### src/rtl/mac_frame_accumulator_pkg.sv
// Shared parameters for the MAC stage and its downstream frame accumulator.
// Both blocks import this package so the MAC latency is defined in one place.
package par_parameter;

    // MAC operand width minus one; the MAC result is 2*par+2 bits wide
    localparam int par = 7;

    // Clock cycles from A/B/C at the MAC input to a valid MAC output
    localparam int MAC_LAT = 3;

    // One MAC result (A*B + C), unsigned
    typedef logic [par*2+1:0] mac_t;

    // Width that holds n_terms maximum-value MAC results without overflow
    function automatic int acc_width(input int n_terms);
        return 2*par + 2 + $clog2(n_terms);
    endfunction

endpackage

### src/rtl/mac_frame_accumulator_if.sv
// Bus between the MAC-side environment and the frame accumulator.
// The master presents MAC results and accepts totals; the slave is the accumulator.
interface mac_frame_accumulator_if
    import par_parameter::*;
#(
    parameter int N_TERMS = 8
);

    localparam int ACC_W = acc_width(N_TERMS);
    localparam int CNT_W = $clog2(N_TERMS);

    logic             src_valid;
    mac_t             mac_out;
    logic [ACC_W-1:0] sum_data;
    logic             sum_valid;
    logic             sum_ready;
    logic [CNT_W-1:0] term_cnt;
    logic             overrun;

    modport master (
        output src_valid,
        output mac_out,
        output sum_ready,
        input  sum_data,
        input  sum_valid,
        input  term_cnt,
        input  overrun
    );

    modport slave (
        input  src_valid,
        input  mac_out,
        input  sum_ready,
        output sum_data,
        output sum_valid,
        output term_cnt,
        output overrun
    );

endinterface

### src/rtl/mac_frame_accumulator_valid_delay.sv
// Shift register that carries the source valid alongside the MAC pipeline,
// since the MAC stage itself has no valid signal.
module valid_delay #(
    parameter int DEPTH = 3
) (
    input  logic clk,
    input  logic rst,
    input  logic din,
    output logic dout
);

    logic [DEPTH-1:0] vld_sr;

    // Shift the valid bit one stage per clock; reset discards anything in flight
    always_ff @(posedge clk) begin
        if (rst) begin
            vld_sr <= '0;
        end else begin
            vld_sr[0] <= din;
            for (int i = 1; i < DEPTH; i++) begin
                vld_sr[i] <= vld_sr[i-1];
            end
        end
    end

    assign dout = vld_sr[DEPTH-1];

endmodule

### src/rtl/mac_frame_accumulator.sv
// Sums N_TERMS consecutive MAC results into one frame total and presents it
// on a valid/ready output register. Totals that complete while the previous
// one is still unread are dropped and flagged on the sticky overrun bit.
module mac_frame_accumulator
    import par_parameter::*;
#(
    parameter int N_TERMS = 8
) (
    input  logic                     clk,
    input  logic                     rst,
    mac_frame_accumulator_if.slave   bus
);

    localparam int ACC_W = acc_width(N_TERMS);
    localparam int CNT_W = $clog2(N_TERMS);
    localparam logic [CNT_W-1:0] LAST_TERM = CNT_W'(N_TERMS - 1);

    logic             term_v;
    logic [ACC_W-1:0] acc;
    logic [ACC_W-1:0] term;
    logic [ACC_W-1:0] total;
    logic [CNT_W-1:0] cnt;
    logic             frame_end;
    logic [ACC_W-1:0] sum_data_q;
    logic             sum_valid_q;
    logic             overrun_q;

    valid_delay #(
        .DEPTH (MAC_LAT)
    ) u_valid_delay (
        .clk  (clk),
        .rst  (rst),
        .din  (bus.src_valid),
        .dout (term_v)
    );

    assign term      = ACC_W'(bus.mac_out);
    assign total     = acc + term;
    assign frame_end = term_v && (cnt == LAST_TERM);

    // Accumulate aligned MAC results and count terms within the current frame
    always_ff @(posedge clk) begin
        if (rst) begin
            acc <= '0;
            cnt <= '0;
        end else if (term_v) begin
            acc <= (cnt == '0) ? term : total;
            cnt <= frame_end ? '0 : cnt + 1'b1;
        end
    end

    // Output register: load a finished total if the slot is free or being read
    always_ff @(posedge clk) begin
        if (rst) begin
            sum_data_q  <= '0;
            sum_valid_q <= 1'b0;
            overrun_q   <= 1'b0;
        end else if (frame_end) begin
            if (!sum_valid_q || bus.sum_ready) begin
                sum_data_q  <= total;
                sum_valid_q <= 1'b1;
            end else begin
                overrun_q <= 1'b1;
            end
        end else if (sum_valid_q && bus.sum_ready) begin
            sum_valid_q <= 1'b0;
        end
    end

    assign bus.sum_data  = sum_data_q;
    assign bus.sum_valid = sum_valid_q;
    assign bus.term_cnt  = cnt;
    assign bus.overrun   = overrun_q;

endmodule

### src/flat_wrapper.sv
// flat-port wrapper written by rule: the top's interface ports become plain ports
module mac_frame_accumulator_flat import par_parameter::*;
#(
    parameter int N_TERMS = 8
)
  (clk, rst, bus_src_valid, bus_mac_out, bus_sum_ready, bus_sum_data, bus_sum_valid, bus_term_cnt, bus_overrun);
  mac_frame_accumulator_if #(.N_TERMS(N_TERMS)) bus_i ();
  input  logic clk;
  input  logic rst;
  input wire logic [$bits(bus_i.src_valid)-1:0] bus_src_valid;
  input wire logic [$bits(bus_i.mac_out)-1:0] bus_mac_out;
  input wire logic [$bits(bus_i.sum_ready)-1:0] bus_sum_ready;
  output wire logic [$bits(bus_i.sum_data)-1:0] bus_sum_data;
  output wire logic [$bits(bus_i.sum_valid)-1:0] bus_sum_valid;
  output wire logic [$bits(bus_i.term_cnt)-1:0] bus_term_cnt;
  output wire logic [$bits(bus_i.overrun)-1:0] bus_overrun;
  assign bus_i.src_valid = bus_src_valid;
  assign bus_i.mac_out = bus_mac_out;
  assign bus_i.sum_ready = bus_sum_ready;
  assign bus_sum_data = bus_i.sum_data;
  assign bus_sum_valid = bus_i.sum_valid;
  assign bus_term_cnt = bus_i.term_cnt;
  assign bus_overrun = bus_i.overrun;
  mac_frame_accumulator #(.N_TERMS(N_TERMS)) u_core (.clk(clk), .rst(rst), .bus(bus_i));
endmodule
### config.mk
export PLATFORM = ihp-sg13g2
export DESIGN_NAME = mac_frame_accumulator_flat
export DESIGN_NICKNAME = d
export VERILOG_FILES = /design/src/rtl/mac_frame_accumulator_pkg.sv /design/src/rtl/mac_frame_accumulator_if.sv /design/src/rtl/mac_frame_accumulator_valid_delay.sv /design/src/rtl/mac_frame_accumulator.sv /design/src/flat_wrapper.sv
export SDC_FILE = /design/constraint.sdc
export NUM_CORES = 1
export LEC_CHECK = 0
export BUFFER_PORTS_ARGS = -buffer_cell sg13g2_buf_2
export CAP_MARGIN = 20
export CELL_PAD_IN_SITES_DETAIL_PLACEMENT = 0
export CELL_PAD_IN_SITES_GLOBAL_PLACEMENT = 1
export CORE_AREA = 20 20 151 154
export DETAILED_ROUTE_END_ITERATION = 6
export DIE_AREA = 0 0 171 174
export PLACE_DENSITY_LB_ADDON = 0.3
export SYNTH_ARGS = -nofsm -noshare
export SYNTH_HDL_FRONTEND = slang
export SYNTH_HIERARCHICAL = 1
export SYNTH_SLANG_ARGS = --single-unit
### constraint.sdc
create_clock -name clk -period 2.8 [get_ports clk]
set_clock_uncertainty 0.05 [all_clocks]
set_input_delay 0.42 -clock clk [delete_from_list [all_inputs] [get_ports clk]]
set_output_delay 0.42 -clock clk [all_outputs]
set_load 0.05 [all_outputs]
==> run_summary.xml, run 1 <==
<?xml version="1.0" encoding="UTF-8"?>
<metrics>
  <group name="power">
    <metric name="totalPowerFinal" unit="W">0.00133</metric>
    <metric name="power.static_leakage" unit="nW">605</metric>
    <metric name="power_density" unit="nW/um2">182</metric>
    <metric name="ir_drop" unit="uV">2220</metric>
  </group>
  <group name="critical_path">
    <metric name="cp_top_family" unit="">compound AO/OA/AOI/OAI gates</metric>
    <metric name="timing.critical_path.to_type" unit="">register</metric>
    <metric name="crit_start" unit="">bus_mac_out[1]</metric>
    <metric name="crit_end" unit="">u_core/acc[18]$_SDFFE_PP0P_</metric>
    <metric name="required" unit="ps">2860</metric>
    <metric name="critPathArrivalTime" unit="ps">2240</metric>
    <metric name="kind_of_launch_point_of_the_worst_setup_path" unit="">input port</metric>
    <metric name="critical_path_type" unit="">input port to register</metric>
    <metric name="path_max_fanout" unit="">8</metric>
    <metric name="timing.critical_path.buf_inv" unit="">1</metric>
    <metric name="peak_per_stage_delay_on_the_critical_path" unit="ps">400</metric>
    <metric name="critical-path-slowest-cell" unit="">a221oi_1</metric>
    <metric name="worst_r2r_path_depth" unit="">9</metric>
    <metric name="crit_chain" unit="">buf_2, a22oi_1, o21ai_1, a221oi_1, or3_1, a21o_1, a22oi_1, o21ai_1, mux2_1, a21oi_2</metric>
    <metric name="critical_path.reg2reg.startpoint" unit="">u_core/acc[0]$_SDFFE_PP0P_</metric>
    <metric name="critical_path.reg2reg.endpoint" unit="">u_core/acc[18]$_SDFFE_PP0P_</metric>
    <metric name="worst-r2r-setup-slack" unit="ps">660</metric>
    <metric name="timing.critical_path.depth" unit="">10</metric>
  </group>
  <group name="placement">
    <metric name="detailedPlacementHpwl" unit="um">10300</metric>
    <metric name="gpl.final_weighted_congestion" unit="">0.491</metric>
    <metric name="io_buffers" unit="">43</metric>
    <metric name="dp.cells" unit="">577</metric>
    <metric name="pre_cts_slack" unit="ps">384</metric>
  </group>
  <group name="synth">
    <metric name="syn-mean-instance-area" unit="um2">13.0</metric>
    <metric name="synthesis.yosys.warnings" unit="">5</metric>
    <metric name="synth_commonest_cells" unit="">nand2_1, nor2_1, buf_1, dfrbpq_1, a21oi_1</metric>
    <metric name="muxShareOfSynthArea" unit="%">3.26</metric>
    <metric name="main_combinational_cell_family_by_area_after_synthesis" unit="">simple AND/OR/NAND/NOR gates</metric>
    <metric name="number_of_storage_elements_in_the_synthesis_netlist" unit="">46</metric>
    <metric name="synth_area" unit="um2">6670</metric>
    <metric name="ys_types" unit="">33</metric>
    <metric name="yosys.area_share.simple" unit="%">30.0</metric>
    <metric name="synth-seq-area-share" unit="%">33.8</metric>
    <metric name="xor_xnor_portion_of_the_synthesized_cell_area" unit="%">6.96</metric>
    <metric name="post_synth_inst_count" unit="">512</metric>
    <metric name="synth_top_area_cell" unit="">dfrbpq_1</metric>
    <metric name="yosys.cell_count.top_type" unit="">nand2_1</metric>
    <metric name="ys_dominant_reg_cell" unit="">dfrbpq_1</metric>
    <metric name="synth_compound_gate_area_share" unit="%">17.4</metric>
    <metric name="ys_top_cells_by_area" unit="">dfrbpq_1, nand2_1, a21oi_1</metric>
    <metric name="netlist.area_leader.share" unit="%">33.8</metric>
  </group>
  <group name="timing">
    <metric name="drv_fanout" unit="">0</metric>
    <metric name="max-slew-margin-rel" unit="%">82.2</metric>
    <metric name="timing.final.max_slew_violations" unit="">0</metric>
    <metric name="finalCritPeriodShare" unit="%">77.8</metric>
    <metric name="finalSetupViolations" unit="">0</metric>
    <metric name="timing.final.hold_violations" unit="">0</metric>
    <metric name="finalCriticalPeriod" unit="ps">2180</metric>
    <metric name="final.setup.tns" unit="ps">0</metric>
    <metric name="achievable-frequency" unit="MHz">459</metric>
    <metric name="setup_repair_after_global_routing_missed_its_margin" unit="">no</metric>
    <metric name="tightestPinTransition" unit="ps">446</metric>
    <metric name="layout_setup_ws" unit="ps">622</metric>
  </group>
  <group name="floorplanning">
    <metric name="fp.dieArea" unit="um2">29800</metric>
    <metric name="start_util" unit="%">39.7</metric>
    <metric name="num_io_pins" unit="">44</metric>
    <metric name="chipHeight" unit="um">174</metric>
    <metric name="floorplan.core_area" unit="um2">16800</metric>
    <metric name="row_count" unit="">34</metric>
    <metric name="floorplan.die.width" unit="um">171</metric>
    <metric name="tapcell.inserted" unit="">0</metric>
  </group>
  <group name="grt">
    <metric name="grt_pass1_wl" unit="um">21100</metric>
    <metric name="number_of_global_route_vias_before_repair" unit="">3481</metric>
    <metric name="pin_count_of_the_biggest_net_entering_global_routing" unit="">9</metric>
    <metric name="groute.usage.overall" unit="%">6.03</metric>
    <metric name="antenna_found_initial" unit="">0</metric>
    <metric name="gr-total-overflow" unit="">0</metric>
  </group>
  <group name="cells_and_area">
    <metric name="layout.area.seq" unit="um2">2250</metric>
    <metric name="drive_above_1_share" unit="%">9.52</metric>
    <metric name="nFillCells" unit="">1101</metric>
    <metric name="diodes" unit="">0</metric>
    <metric name="final_cell_count_no_fill" unit="">588</metric>
    <metric name="design.final.nets" unit="">608</metric>
    <metric name="utilization" unit="%">43.5</metric>
    <metric name="multiInputGateArea" unit="um2">3840</metric>
    <metric name="syn2layout_area_growth" unit="%">9.39</metric>
  </group>
  <group name="clock_network">
    <metric name="clkSlewWorstSetupHoldPaths" unit="ps">50</metric>
    <metric name="postCtsSetupBuffers" unit="">0</metric>
    <metric name="cts.sinks" unit="">46</metric>
    <metric name="cts_max_level" unit="">3</metric>
    <metric name="cts_buffer_count" unit="">9</metric>
    <metric name="clk-insertion-delay-late" unit="ps">240</metric>
    <metric name="cts_tree" unit="">built</metric>
    <metric name="post_cts.resized_instances" unit="">0</metric>
    <metric name="root_buffer" unit="">buf_4</metric>
    <metric name="post_cts_hold_buffer_count" unit="">0</metric>
    <metric name="clk_buf_depth" unit="">2</metric>
  </group>
  <group name="detailed_routing">
    <metric name="wl_per_cell" unit="um">22.5</metric>
    <metric name="drc_errors" unit="">0</metric>
    <metric name="finalWirelength" unit="um">13200</metric>
    <metric name="detailed_router_iteration_count_before_antenna_repair" unit="">4</metric>
    <metric name="count_of_nets_left_with_antenna_violations_after_detail_routing" unit="">0</metric>
    <metric name="vias_per_cell" unit="">5.86</metric>
    <metric name="detailedRoute.firstIterationViolations" unit="">195</metric>
    <metric name="dr_total_vias" unit="">3445</metric>
  </group>
  <group name="hold_path">
    <metric name="min_path_cells" unit="">1</metric>
    <metric name="timing.hold.worst.class" unit="">register to register</metric>
    <metric name="min-delay-start" unit="">u_core/u_valid_delay/vld_sr[0]$_SDFF_PP0_</metric>
  </group>
  <group name="run_status">
    <metric name="run_status" unit="">finished clean</metric>
  </group>
  <group name="run">
    <metric name="number_of_maximum_capacitance_constraint_violations" unit="">0</metric>
  </group>
</metrics>
==> worst reg2reg max path: cells and delay by family, from the launching register on <==
| kind | cells | stage delay (ps) |
|---|---|---|
| and+or+nand+nor | 1 | 230 |
| DFF | 1 | 230 |
| AOI/OAI and AO/OA | 7 | 1310 |
| muxes | 1 | 190 |
==> cell families after synthesis <==
group,Yosys count
buffers and inverters,73
AO/OA/AOI/OAI,116
AND/OR/NAND/NOR,231
multiplexers,12
flip-flops,46
other,2
XOR/XNOR,32
==> cell usage in the layout (no fill, tap or decap), drive strengths merged, types with 11 or more instances in the layout <==
| cell type | count |
|---|---|
| a21oi | 47 |
| a22oi | 20 |
| buf | 82 |
| dfrbpq | 46 |
| inv | 23 |
| mux2 | 12 |
| nand2 | 62 |
| nand2b | 13 |
| nand3 | 23 |
| nor2 | 53 |
| nor2b | 11 |
| nor3 | 19 |
| o21ai | 35 |
| or2 | 11 |
| tiehi | 46 |
| xnor2 | 20 |
| xor2 | 12 |
==> registers in the layout, summed over array words and instances (netlist names) <==
signal                       cells
u_core/bus.sum_data             19
u_core/bus.overrun               1
u_core/u_valid_delay/vld_sr      3
u_core/acc                      19
u_core/bus.sum_valid             1
u_core/bus.term_cnt              3
==> metrics by stage <==
step / area [um2] / hold slack [ps]
after floorplan: 6990 / 193
after global placement: 7150 / 198
after detailed placement: 7150 / 204
after CTS: 7300 / 217
after global routing: 7300 / 226
final: 7300 / 211
==> cell type report <==
cell class | instances | area share (%)
Clock inverter | 2 | 0.149
Timing Repair Buffer | 73 | 8.33
Inverter | 21 | 1.57
Multi-Input combinational cell | 391 | 52.7
Sequential cell | 46 | 30.9
Tie cell | 46 | 4.58
Clock buffer | 9 | 1.79
==> layer usage <==
layer | routed length (um) | up-vias | GRT usage (%)
Metal1 | - | 1875 | -
Metal2 | 7100 | 1505 | 15.1
Metal3 | 5700 | 65 | 9.40
Metal4 | 409 | 0 | 0.210
Metal5 | 0 | - | 0
==> report_power, final <==
| group | internal (W) | switching, W |
|---|---|---|
| clock network | 0.000121 | 0.000161 |
| logic | 0.0000557 | 0.0000891 |
| registers | 0.000897 | 0.00000732 |
| total | 0.00107 | 0.000257 |
==> how the worst min path moves through the flow <==
stage / endpoint / slack [ps]
after CTS: u_core/u_valid_delay/vld_sr[1]$_SDFF_PP0_ / 220
after global placement: u_core/u_valid_delay/vld_sr[2]$_SDFF_PP0_ / 200
after global routing: u_core/u_valid_delay/vld_sr[1]$_SDFF_PP0_ / 230
after floorplan: u_core/u_valid_delay/vld_sr[1]$_SDFF_PP0_ / 190
after detailed placement: u_core/u_valid_delay/vld_sr[1]$_SDFF_PP0_ / 200
final: u_core/u_valid_delay/vld_sr[1]$_SDFF_PP0_ / 210
Power figures use the tool's default switching activity.
==> run 2: changes to the inputs <==
--- a/config.mk
+++ b/config.mk
@@ -5,13 +5,14 @@
 export SDC_FILE = /design/constraint.sdc
 export NUM_CORES = 1
 export LEC_CHECK = 0
+export ABC_AREA = 1
 export BUFFER_PORTS_ARGS = -buffer_cell sg13g2_buf_2
 export CAP_MARGIN = 20
 export CELL_PAD_IN_SITES_DETAIL_PLACEMENT = 0
 export CELL_PAD_IN_SITES_GLOBAL_PLACEMENT = 1
-export CORE_AREA = 20 20 151 154
+export CORE_AREA = 20 20 131 134
 export DETAILED_ROUTE_END_ITERATION = 6
-export DIE_AREA = 0 0 171 174
+export DIE_AREA = 0 0 151 154
 export PLACE_DENSITY_LB_ADDON = 0.3
 export SYNTH_ARGS = -nofsm -noshare
 export SYNTH_HDL_FRONTEND = slang
==> constraint.sdc (replaced) <==
create_clock -name clk -period 1.85 [get_ports clk]
set_clock_uncertainty 0.05 [all_clocks]
set_input_delay 0.2775 -clock clk [delete_from_list [all_inputs] [get_ports clk]]
set_output_delay 0.2775 -clock clk [all_outputs]
set_load 0.05 [all_outputs]
==> run 2 against run 1 <==
- power is 44% higher
- wire length shrank 33%
- clock-buffer cell count stayed put
- first-iteration DRC count fell by 41%
- die area fell by 22%
- flip-flop and latch count is the same
- register-to-register slack worse by 560 ps
- synthesized area is 28% lower
- final cell count decreased by 19%
- sequential share of layout area grew 7.0 points
- largest cell class unchanged
- largest power group unchanged
- highest routed layer unchanged
==> run_summary.xml, run 2 <==
<?xml version="1.0" encoding="UTF-8"?>
<metrics>
  <group name="clock_network">
    <metric name="root_buffer" unit="">buf_4</metric>
    <metric name="cts.sinks" unit="">46</metric>
    <metric name="cts_tree" unit="">built</metric>
    <metric name="cts_buffer_count" unit="">9</metric>
    <metric name="clk_buf_depth" unit="">2</metric>
    <metric name="clk-insertion-delay-late" unit="ps">240</metric>
    <metric name="cts_max_level" unit="">3</metric>
    <metric name="post_cts_hold_buffer_count" unit="">0</metric>
    <metric name="clkSlewWorstSetupHoldPaths" unit="ps">40</metric>
  </group>
  <group name="detailed_routing">
    <metric name="metal2_length" unit="um">4880</metric>
    <metric name="dr_total_vias" unit="">2425</metric>
    <metric name="vias_per_cell" unit="">5.12</metric>
    <metric name="finalWirelength" unit="um">8900</metric>
    <metric name="count_of_nets_left_with_antenna_violations_after_detail_routing" unit="">0</metric>
    <metric name="wl_per_cell" unit="um">18.8</metric>
    <metric name="detailed_router_iteration_count_before_antenna_repair" unit="">4</metric>
    <metric name="drc_errors" unit="">0</metric>
    <metric name="metal4RoutedLength" unit="um">50</metric>
    <metric name="metal3_length" unit="um">3970</metric>
    <metric name="detailedRoute.firstIterationViolations" unit="">115</metric>
  </group>
  <group name="power">
    <metric name="power_density" unit="nW/um2">321</metric>
    <metric name="switching_share" unit="%">16.6</metric>
    <metric name="ir_drop" unit="uV">2960</metric>
    <metric name="p_int" unit="W">0.00159</metric>
    <metric name="share_seq_of_total_power" unit="%">71.2</metric>
    <metric name="power.static_leakage" unit="nW">402</metric>
    <metric name="pwr-share-clk" unit="%">21.1</metric>
    <metric name="power.share.combinational" unit="%">7.7</metric>
    <metric name="power.switching" unit="W">0.000317</metric>
  </group>
  <group name="placement">
    <metric name="post_dp_cell_area" unit="um2">5750</metric>
    <metric name="gpl.final_weighted_congestion" unit="">0.480</metric>
    <metric name="io_buffers" unit="">43</metric>
    <metric name="detailedPlacementHpwl" unit="um">7070</metric>
    <metric name="dp.cells" unit="">458</metric>
  </group>
  <group name="hold_path">
    <metric name="min_path_cells" unit="">3</metric>
    <metric name="timing.hold.worst.class" unit="">input port to register</metric>
    <metric name="hold_path_end" unit="">u_core/u_valid_delay/vld_sr[0]$_SDFF_PP0_</metric>
    <metric name="min-delay-start" unit="">bus_src_valid</metric>
  </group>
  <group name="cells_and_area">
    <metric name="syn2layout_area_growth" unit="%">23.6</metric>
    <metric name="most-common-layout-cells" unit="">a21oi_1, nand2_1, buf_2</metric>
    <metric name="utilization" unit="%">49.2</metric>
    <metric name="diodes" unit="">0</metric>
    <metric name="nFillCells" unit="">761</metric>
    <metric name="final_cell_area" unit="um2">5950</metric>
    <metric name="final_common_cell" unit="">a21oi_1</metric>
    <metric name="final_cell_count_no_fill" unit="">474</metric>
    <metric name="design.final.nets" unit="">494</metric>
    <metric name="drive_above_1_share" unit="%">19.4</metric>
  </group>
  <group name="run">
    <metric name="number_of_maximum_capacitance_constraint_violations" unit="">0</metric>
  </group>
  <group name="timing">
    <metric name="final.setup.tns" unit="ps">0</metric>
    <metric name="tightestPinTransition" unit="ps">203</metric>
    <metric name="finalCritPeriodShare" unit="%">94.5</metric>
    <metric name="achievable-frequency" unit="MHz">572</metric>
    <metric name="finalCriticalPeriod" unit="ps">1750</metric>
    <metric name="timing.final.max_slew_violations" unit="">0</metric>
    <metric name="finalSetupViolations" unit="">0</metric>
    <metric name="setup_repair_after_global_routing_missed_its_margin" unit="">yes</metric>
    <metric name="max-slew-margin-rel" unit="%">91.9</metric>
    <metric name="final.hold.worst_slack" unit="ps">131</metric>
    <metric name="drv_fanout" unit="">0</metric>
    <metric name="timing.final.hold_violations" unit="">0</metric>
  </group>
  <group name="critical_path">
    <metric name="worst_r2r_path_depth" unit="">22</metric>
    <metric name="kind_of_launch_point_of_the_worst_setup_path" unit="">register</metric>
    <metric name="required" unit="ps">1910</metric>
    <metric name="critPathArrivalTime" unit="ps">1810</metric>
    <metric name="crit_chain" unit="">nand2_2, o21ai_1, nand2_1, nand2_2, nand2_2, nand2_2, nand2_2, nand2_2, nand3_1, nand2_2, nand3_1, nand2_2, nand2_2, nand2_2, nand2_2, nand2_2, nand2_2, nand2_2, buf_2, a21o_1, nand3_1, a21oi_1</metric>
    <metric name="path_max_fanout" unit="">3</metric>
    <metric name="timing.critical_path.to_type" unit="">register</metric>
    <metric name="critical_path_type" unit="">register to register</metric>
    <metric name="critical_path.reg2reg.endpoint" unit="">u_core/acc[17]$_SDFFE_PP0P_</metric>
    <metric name="critical-path-slowest-cell" unit="">dfrbpq_2</metric>
    <metric name="worst-r2r-setup-slack" unit="ps">100</metric>
    <metric name="peak_per_stage_delay_on_the_critical_path" unit="ps">200</metric>
    <metric name="critical_path.reg2reg.startpoint" unit="">u_core/acc[0]$_SDFFE_PP0P_</metric>
    <metric name="cpMostUsedCell" unit="">nand2_2</metric>
  </group>
  <group name="synth">
    <metric name="synthesis.yosys.warnings" unit="">5</metric>
    <metric name="number_of_storage_elements_in_the_synthesis_netlist" unit="">46</metric>
    <metric name="post_synth_inst_count" unit="">341</metric>
    <metric name="ys_top_cells_by_area" unit="">dfrbpq_1, a21oi_1, nand2_1</metric>
    <metric name="synth_top_area_cell" unit="">dfrbpq_1</metric>
    <metric name="synth_area" unit="um2">4820</metric>
    <metric name="ys_types" unit="">26</metric>
    <metric name="syn-mean-instance-area" unit="um2">14.1</metric>
    <metric name="ys_dominant_reg_cell" unit="">dfrbpq_1</metric>
    <metric name="netlist.area_leader.share" unit="%">46.8</metric>
    <metric name="synth-seq-area-share" unit="%">46.8</metric>
    <metric name="synth_commonest_cells" unit="">nand2_1, a21oi_1, dfrbpq_1</metric>
    <metric name="yosys.cell_count.top_type" unit="">nand2_1</metric>
  </group>
  <group name="grt">
    <metric name="groute.usage.overall" unit="%">5.49</metric>
    <metric name="pin_count_of_the_biggest_net_entering_global_routing" unit="">9</metric>
    <metric name="antenna_found_initial" unit="">0</metric>
    <metric name="number_of_global_route_vias_before_repair" unit="">2509</metric>
    <metric name="gr-total-overflow" unit="">0</metric>
    <metric name="grt_pass1_wl" unit="um">14400</metric>
  </group>
  <group name="floorplanning">
    <metric name="fp.dieArea" unit="um2">23300</metric>
    <metric name="chipHeight" unit="um">154</metric>
    <metric name="row_count" unit="">29</metric>
    <metric name="tapcell.inserted" unit="">0</metric>
    <metric name="floorplan.core_area" unit="um2">12100</metric>
    <metric name="floorplan.die.width" unit="um">151</metric>
    <metric name="start_util" unit="%">39.8</metric>
    <metric name="num_io_pins" unit="">44</metric>
  </group>
  <group name="run_status">
    <metric name="run_status" unit="">finished clean</metric>
  </group>
</metrics>
run 2: cell count changes after synthesis, sizes merged, moves of 9 or more:
cell   before  now
mux2       12    0
nor3       19    4
a21oi      47   62
nand2      62   79
buf        52   12
nand3      23   10
inv        21   32
nor2       53   19
xnor2      20    6
nor2b      11    2
a22oi      20    0
run 2: area by class of cell:
type / instances / area, um2 / area share (%)
Tie cell: 46 / 334 / 5.61
Inverter: 32 / 181 / 3.05
Clock buffer: 9 / 131 / 2.19
Multi-Input combinational cell: 249 / 2290 / 38.4
Clock inverter: 2 / 10.9 / 0.183
Timing Repair Buffer: 90 / 753 / 12.6
Sequential cell: 46 / 2260 / 37.9
run 2: how the worst max path moves through the flow:
stage / start / to / slack, ps
after detailed placement: bus_mac_out[0] / u_core/acc[18]$_SDFFE_PP0P_ / -70
after CTS: u_core/acc[0]$_SDFFE_PP0P_ / u_core/acc[18]$_SDFFE_PP0P_ / 40
final: u_core/acc[0]$_SDFFE_PP0P_ / u_core/acc[17]$_SDFFE_PP0P_ / 100
after floorplan: bus_mac_out[0] / u_core/acc[18]$_SDFFE_PP0P_ / 110
after global routing: u_core/acc[0]$_SDFFE_PP0P_ / u_core/acc[18]$_SDFFE_PP0P_ / -60
after global placement: bus_mac_out[0] / u_core/acc[17]$_SDFFE_PP0P_ / -30
run 2: routing by layer:
layer	global-route usage, %	part of all wire (%)	vias to the layer above
Metal3	8.90	45	13
Metal1	-	-	1365
Metal5	0	0	-
Metal2	13.5	55	1047
Metal4	0	0.56	0
run 2: worst max-delay path, delay by kind of cell, from the launching register on:
family	cells	cell delay, ps
AO/OA/AOI/OAI	3	310
AND/OR/NAND/NOR	18	1010
flip-flops	1	200
buffers and inverters	1	80
run 2: repair_timing:
item,CTS,global route
gates resized for setup,0,9
endpoints found under the setup margin,0,15
setup buffers,0,5
run 2: through the flow:
step	worst slack [ps]	power [W]
final	102	0.00191
after detailed placement	-69.9	0.00152
after global placement	-26.2	0.00152
after floorplan	107	0.00147
after global routing	-55.6	0.00199
after CTS	39.8	0.00193
run 2: cell families (layout without fill, tap and decap cells):
kind of cell / after synthesis / count (layout) / share of synthesized area, %
AND/OR/NAND/NOR: 132 / 132 / 22.9
XOR/XNOR: 17 / 17 / 5.12
flip-flops: 46 / 46 / 46.8
AO/OA/AOI/OAI: 100 / 100 / 19.0
buffers and inverters: 44 / 133 / 5.95
other: 2 / 46 / 0.301
run 2: power by group through the flow:
stage	registers [W]	clock network [W]	logic (W)
after global placement	0.00138	0	0.000143
final	0.00136	0.000404	0.000147
after CTS	0.00136	0.000429	0.000144
after global routing	0.00136	0.000464	0.000165
after floorplan	0.00138	0	0.0000898
after detailed placement	0.00138	0	0.000143
==> run 3: changes to the inputs <==
--- a/config.mk
+++ b/config.mk
@@ -16,5 +16,4 @@
 export PLACE_DENSITY_LB_ADDON = 0.3
 export SYNTH_ARGS = -nofsm -noshare
 export SYNTH_HDL_FRONTEND = slang
-export SYNTH_HIERARCHICAL = 1
 export SYNTH_SLANG_ARGS = --single-unit
==> constraint.sdc (replaced) <==
create_clock -name clk -period 2 [get_ports clk]
set_clock_uncertainty 0.05 [all_clocks]
set_input_delay 0.3 -clock clk [delete_from_list [all_inputs] [get_ports clk]]
set_output_delay 0.3 -clock clk [all_outputs]
set_load 0.05 [all_outputs]
==> run 3 against run 2 <==
- largest power group unchanged
- fmax fell by 4.9%
- final cell count fell by 4.4%
- via count fell by 3.4%
==> run_summary.xml, run 3 <==
<?xml version="1.0" encoding="UTF-8"?>
<metrics>
  <group name="run_status">
    <metric name="run_status" unit="">finished clean</metric>
  </group>
  <group name="cells_and_area">
    <metric name="final_cell_count_no_fill" unit="">453</metric>
    <metric name="drive_above_1_share" unit="%">17.0</metric>
    <metric name="final_common_cell" unit="">a21oi_1</metric>
    <metric name="diodes" unit="">0</metric>
    <metric name="most-common-layout-cells" unit="">a21oi_1, nand2_1, buf_2, tiehi, dfrbpq_1</metric>
    <metric name="final_cell_area" unit="um2">5770</metric>
    <metric name="syn2layout_area_growth" unit="%">21.0</metric>
    <metric name="design.final.nets" unit="">473</metric>
  </group>
  <group name="grt">
    <metric name="pin_count_of_the_biggest_net_entering_global_routing" unit="">9</metric>
    <metric name="grt_pass1_wl" unit="um">13700</metric>
    <metric name="groute.usage.overall" unit="%">5.26</metric>
    <metric name="number_of_global_route_vias_before_repair" unit="">2282</metric>
    <metric name="antenna_found_initial" unit="">0</metric>
    <metric name="gr-total-overflow" unit="">0</metric>
  </group>
  <group name="synth">
    <metric name="yosys.cell_count.top_type" unit="">a21oi_1</metric>
    <metric name="synthesis.yosys.warnings" unit="">1</metric>
    <metric name="synth-seq-area-share" unit="%">47.3</metric>
    <metric name="netlist.area_leader.share" unit="%">47.3</metric>
    <metric name="synth_top_area_cell" unit="">dfrbpq_1</metric>
    <metric name="post_synth_inst_count" unit="">329</metric>
    <metric name="synth_commonest_cells" unit="">a21oi_1, nand2_1, dfrbpq_1</metric>
    <metric name="ys_dominant_reg_cell" unit="">dfrbpq_1</metric>
    <metric name="syn-mean-instance-area" unit="um2">14.5</metric>
    <metric name="ys_types" unit="">25</metric>
    <metric name="number_of_storage_elements_in_the_synthesis_netlist" unit="">46</metric>
    <metric name="synth_area" unit="um2">4770</metric>
    <metric name="ys_top_cells_by_area" unit="">dfrbpq_1, a21oi_1, nand2_1</metric>
  </group>
  <group name="clock_network">
    <metric name="cts_buffer_count" unit="">9</metric>
    <metric name="clk-insertion-delay-late" unit="ps">230</metric>
    <metric name="cts_tree" unit="">built</metric>
    <metric name="clkSlewWorstSetupHoldPaths" unit="ps">50</metric>
    <metric name="cts_max_level" unit="">3</metric>
    <metric name="clk_buf_depth" unit="">2</metric>
    <metric name="cts.sinks" unit="">46</metric>
    <metric name="root_buffer" unit="">buf_4</metric>
  </group>
  <group name="critical_path">
    <metric name="worst-r2r-setup-slack" unit="ps">160</metric>
    <metric name="kind_of_launch_point_of_the_worst_setup_path" unit="">register</metric>
    <metric name="worst_r2r_path_depth" unit="">22</metric>
    <metric name="critical_path_type" unit="">register to register</metric>
    <metric name="critical_path.reg2reg.startpoint" unit="">u_core.acc[1]$_SDFFE_PP0P_</metric>
    <metric name="critPathArrivalTime" unit="ps">1900</metric>
    <metric name="timing.critical_path.to_type" unit="">register</metric>
    <metric name="required" unit="ps">2060</metric>
    <metric name="critical_path.reg2reg.endpoint" unit="">u_core.acc[18]$_SDFFE_PP0P_</metric>
    <metric name="path_max_fanout" unit="">4</metric>
  </group>
  <group name="placement">
    <metric name="pre_cts_slack" unit="ps">-66.1</metric>
    <metric name="detailedPlacementHpwl" unit="um">6870</metric>
    <metric name="gpl.final_weighted_congestion" unit="">0.473</metric>
    <metric name="post_dp_cell_area" unit="um2">5530</metric>
    <metric name="io_buffers" unit="">43</metric>
    <metric name="dp.cells" unit="">430</metric>
  </group>
  <group name="floorplanning">
    <metric name="num_io_pins" unit="">44</metric>
    <metric name="start_util" unit="%">39.4</metric>
    <metric name="chipHeight" unit="um">154</metric>
    <metric name="fp.dieArea" unit="um2">23300</metric>
    <metric name="row_count" unit="">29</metric>
    <metric name="tapcell.inserted" unit="">0</metric>
    <metric name="floorplan.core_area" unit="um2">12100</metric>
    <metric name="floorplan.die.width" unit="um">151</metric>
  </group>
  <group name="detailed_routing">
    <metric name="dr_total_vias" unit="">2342</metric>
    <metric name="detailedRoute.firstIterationViolations" unit="">111</metric>
    <metric name="vias_per_cell" unit="">5.17</metric>
    <metric name="metal3_length" unit="um">3830</metric>
    <metric name="count_of_nets_left_with_antenna_violations_after_detail_routing" unit="">0</metric>
    <metric name="drc_errors" unit="">0</metric>
    <metric name="wl_per_cell" unit="um">19.3</metric>
    <metric name="detailed_router_iteration_count_before_antenna_repair" unit="">4</metric>
    <metric name="metal4RoutedLength" unit="um">85</metric>
    <metric name="routed.top_layer" unit="">Metal4</metric>
    <metric name="metal2_length" unit="um">4810</metric>
    <metric name="finalWirelength" unit="um">8720</metric>
  </group>
  <group name="hold_path">
    <metric name="min-delay-start" unit="">bus_src_valid</metric>
    <metric name="min_path_cells" unit="">2</metric>
    <metric name="timing.hold.worst.class" unit="">input port to register</metric>
    <metric name="hold_path_end" unit="">u_core.u_valid_delay.vld_sr[0]$_SDFF_PP0_</metric>
  </group>
  <group name="timing">
    <metric name="drv_fanout" unit="">0</metric>
    <metric name="timing.final.max_slew_violations" unit="">0</metric>
    <metric name="achievable-frequency" unit="MHz">544</metric>
    <metric name="timing.final.hold_violations" unit="">0</metric>
    <metric name="setup_repair_after_global_routing_missed_its_margin" unit="">yes</metric>
    <metric name="layout_setup_ws" unit="ps">163</metric>
    <metric name="final.hold.worst_slack" unit="ps">161</metric>
    <metric name="finalSetupViolations" unit="">0</metric>
    <metric name="tightestPinTransition" unit="ps">265</metric>
    <metric name="finalCritPeriodShare" unit="%">91.9</metric>
    <metric name="final.setup.tns" unit="ps">0</metric>
    <metric name="finalCriticalPeriod" unit="ps">1840</metric>
    <metric name="max-slew-margin-rel" unit="%">89.4</metric>
  </group>
  <group name="power">
    <metric name="p_int" unit="W">0.00147</metric>
    <metric name="power.switching" unit="W">0.000291</metric>
    <metric name="switching_share" unit="%">16.5</metric>
    <metric name="power.share.combinational" unit="%">7.2</metric>
    <metric name="ir_drop" unit="uV">4670</metric>
    <metric name="pwr-share-clk" unit="%">21.4</metric>
    <metric name="power.static_leakage" unit="nW">412</metric>
    <metric name="power_density" unit="nW/um2">305</metric>
    <metric name="share_seq_of_total_power" unit="%">71.5</metric>
  </group>
  <group name="run">
    <metric name="number_of_maximum_capacitance_constraint_violations" unit="">0</metric>
  </group>
</metrics>
-- run 3: area by class of cell --
cell class | count | area [um2]
Clock inverter | 2 | 10.9
Inverter | 23 | 127
Timing Repair Buffer | 81 | 671
Sequential cell | 46 | 2260
Clock buffer | 9 | 131
Multi-Input combinational cell | 246 | 2240
Fill cell | 765 | 6330
Tie cell | 46 | 334
-- run 3: layer usage --
layer / up-vias / global-route usage, %
Metal5: - / 0
Metal4: 0 / 0
Metal3: 20 / 8.56
Metal2: 1001 / 12.9
Metal1: 1321 / -
-- run 3: power groups by stage --
stage / clock (W) / sequential (W) / combinational [W]
2_1_floorplan: 0 / 0.00128 / 0.0000848
3_3_place_gp: 0 / 0.00127 / 0.000123
3_5_place_dp: 0 / 0.00127 / 0.000123
4_1_cts: 0.000395 / 0.00126 / 0.000123
5_1_grt: 0.000421 / 0.00126 / 0.000144
6_report: 0.000376 / 0.00126 / 0.000126
-- run 3: worst max-delay path: stages, from the launching register on --
cell and delay, ps:
dfrbpq_2 200, nor2_2 40, o21ai_1 120, nand2_1 80
nand2_2 50, nand2_2 70, nand3_1 60, nand3_1 110
nand2_2 60, nand3_1 100, nand2_2 60, nand2_2 50
nand2_2 50, nand2_2 50, nand2_2 40, nand2_2 50
nand2_2 40, nand2_2 50, nand2_2 50, nand3_1 140
nand2b_2 60, nand3_1 80, a21oi_1 80
-- run 3: cell families after synthesis --
logic type,after synthesis,synth area share (%)
buffers and inverters,36,5.67
AOI/OAI and AO/OA,102,19.5
DFF,46,47.3
xor gates and xnor gates,17,5.18
other,1,0.152
and+or+nand+nor,127,22.2
-- run 3: what timing repair did --
item                                    CTS  global route
endpoints found under the setup margin    0             9
setup buffers                             0            12
gates resized for setup                   0             3
hold buffers                              0             0
-- run 3: worst max-delay path by stage --
| stage | to | start | cells after the start |
|---|---|---|---|
| 2_1_floorplan | u_core.acc[18]$_SDFFE_PP0P_ | bus_mac_out[0] | 22 |
| 3_3_place_gp | u_core.acc[18]$_SDFFE_PP0P_ | bus_mac_out[0] | 23 |
| 3_5_place_dp | u_core.acc[18]$_SDFFE_PP0P_ | bus_mac_out[0] | 23 |
| 4_1_cts | u_core.acc[18]$_SDFFE_PP0P_ | u_core.acc[0]$_SDFFE_PP0P_ | 22 |
| 5_1_grt | u_core.acc[18]$_SDFFE_PP0P_ | u_core.acc[1]$_SDFFE_PP0P_ | 22 |
| 6_report | u_core.acc[18]$_SDFFE_PP0P_ | u_core.acc[1]$_SDFFE_PP0P_ | 22 |
-- run 3: stage by stage --
| step | utilization, % | total power (W) |
|---|---|---|
| 2_1_floorplan | - | 0.00136 |
| 3_3_place_gp | 45.7 | 0.00140 |
| 3_5_place_dp | 45.7 | 0.00140 |
| 4_1_cts | 46.9 | 0.00178 |
| 5_1_grt | 47.7 | 0.00182 |
| 6_report | 47.7 | 0.00176 |
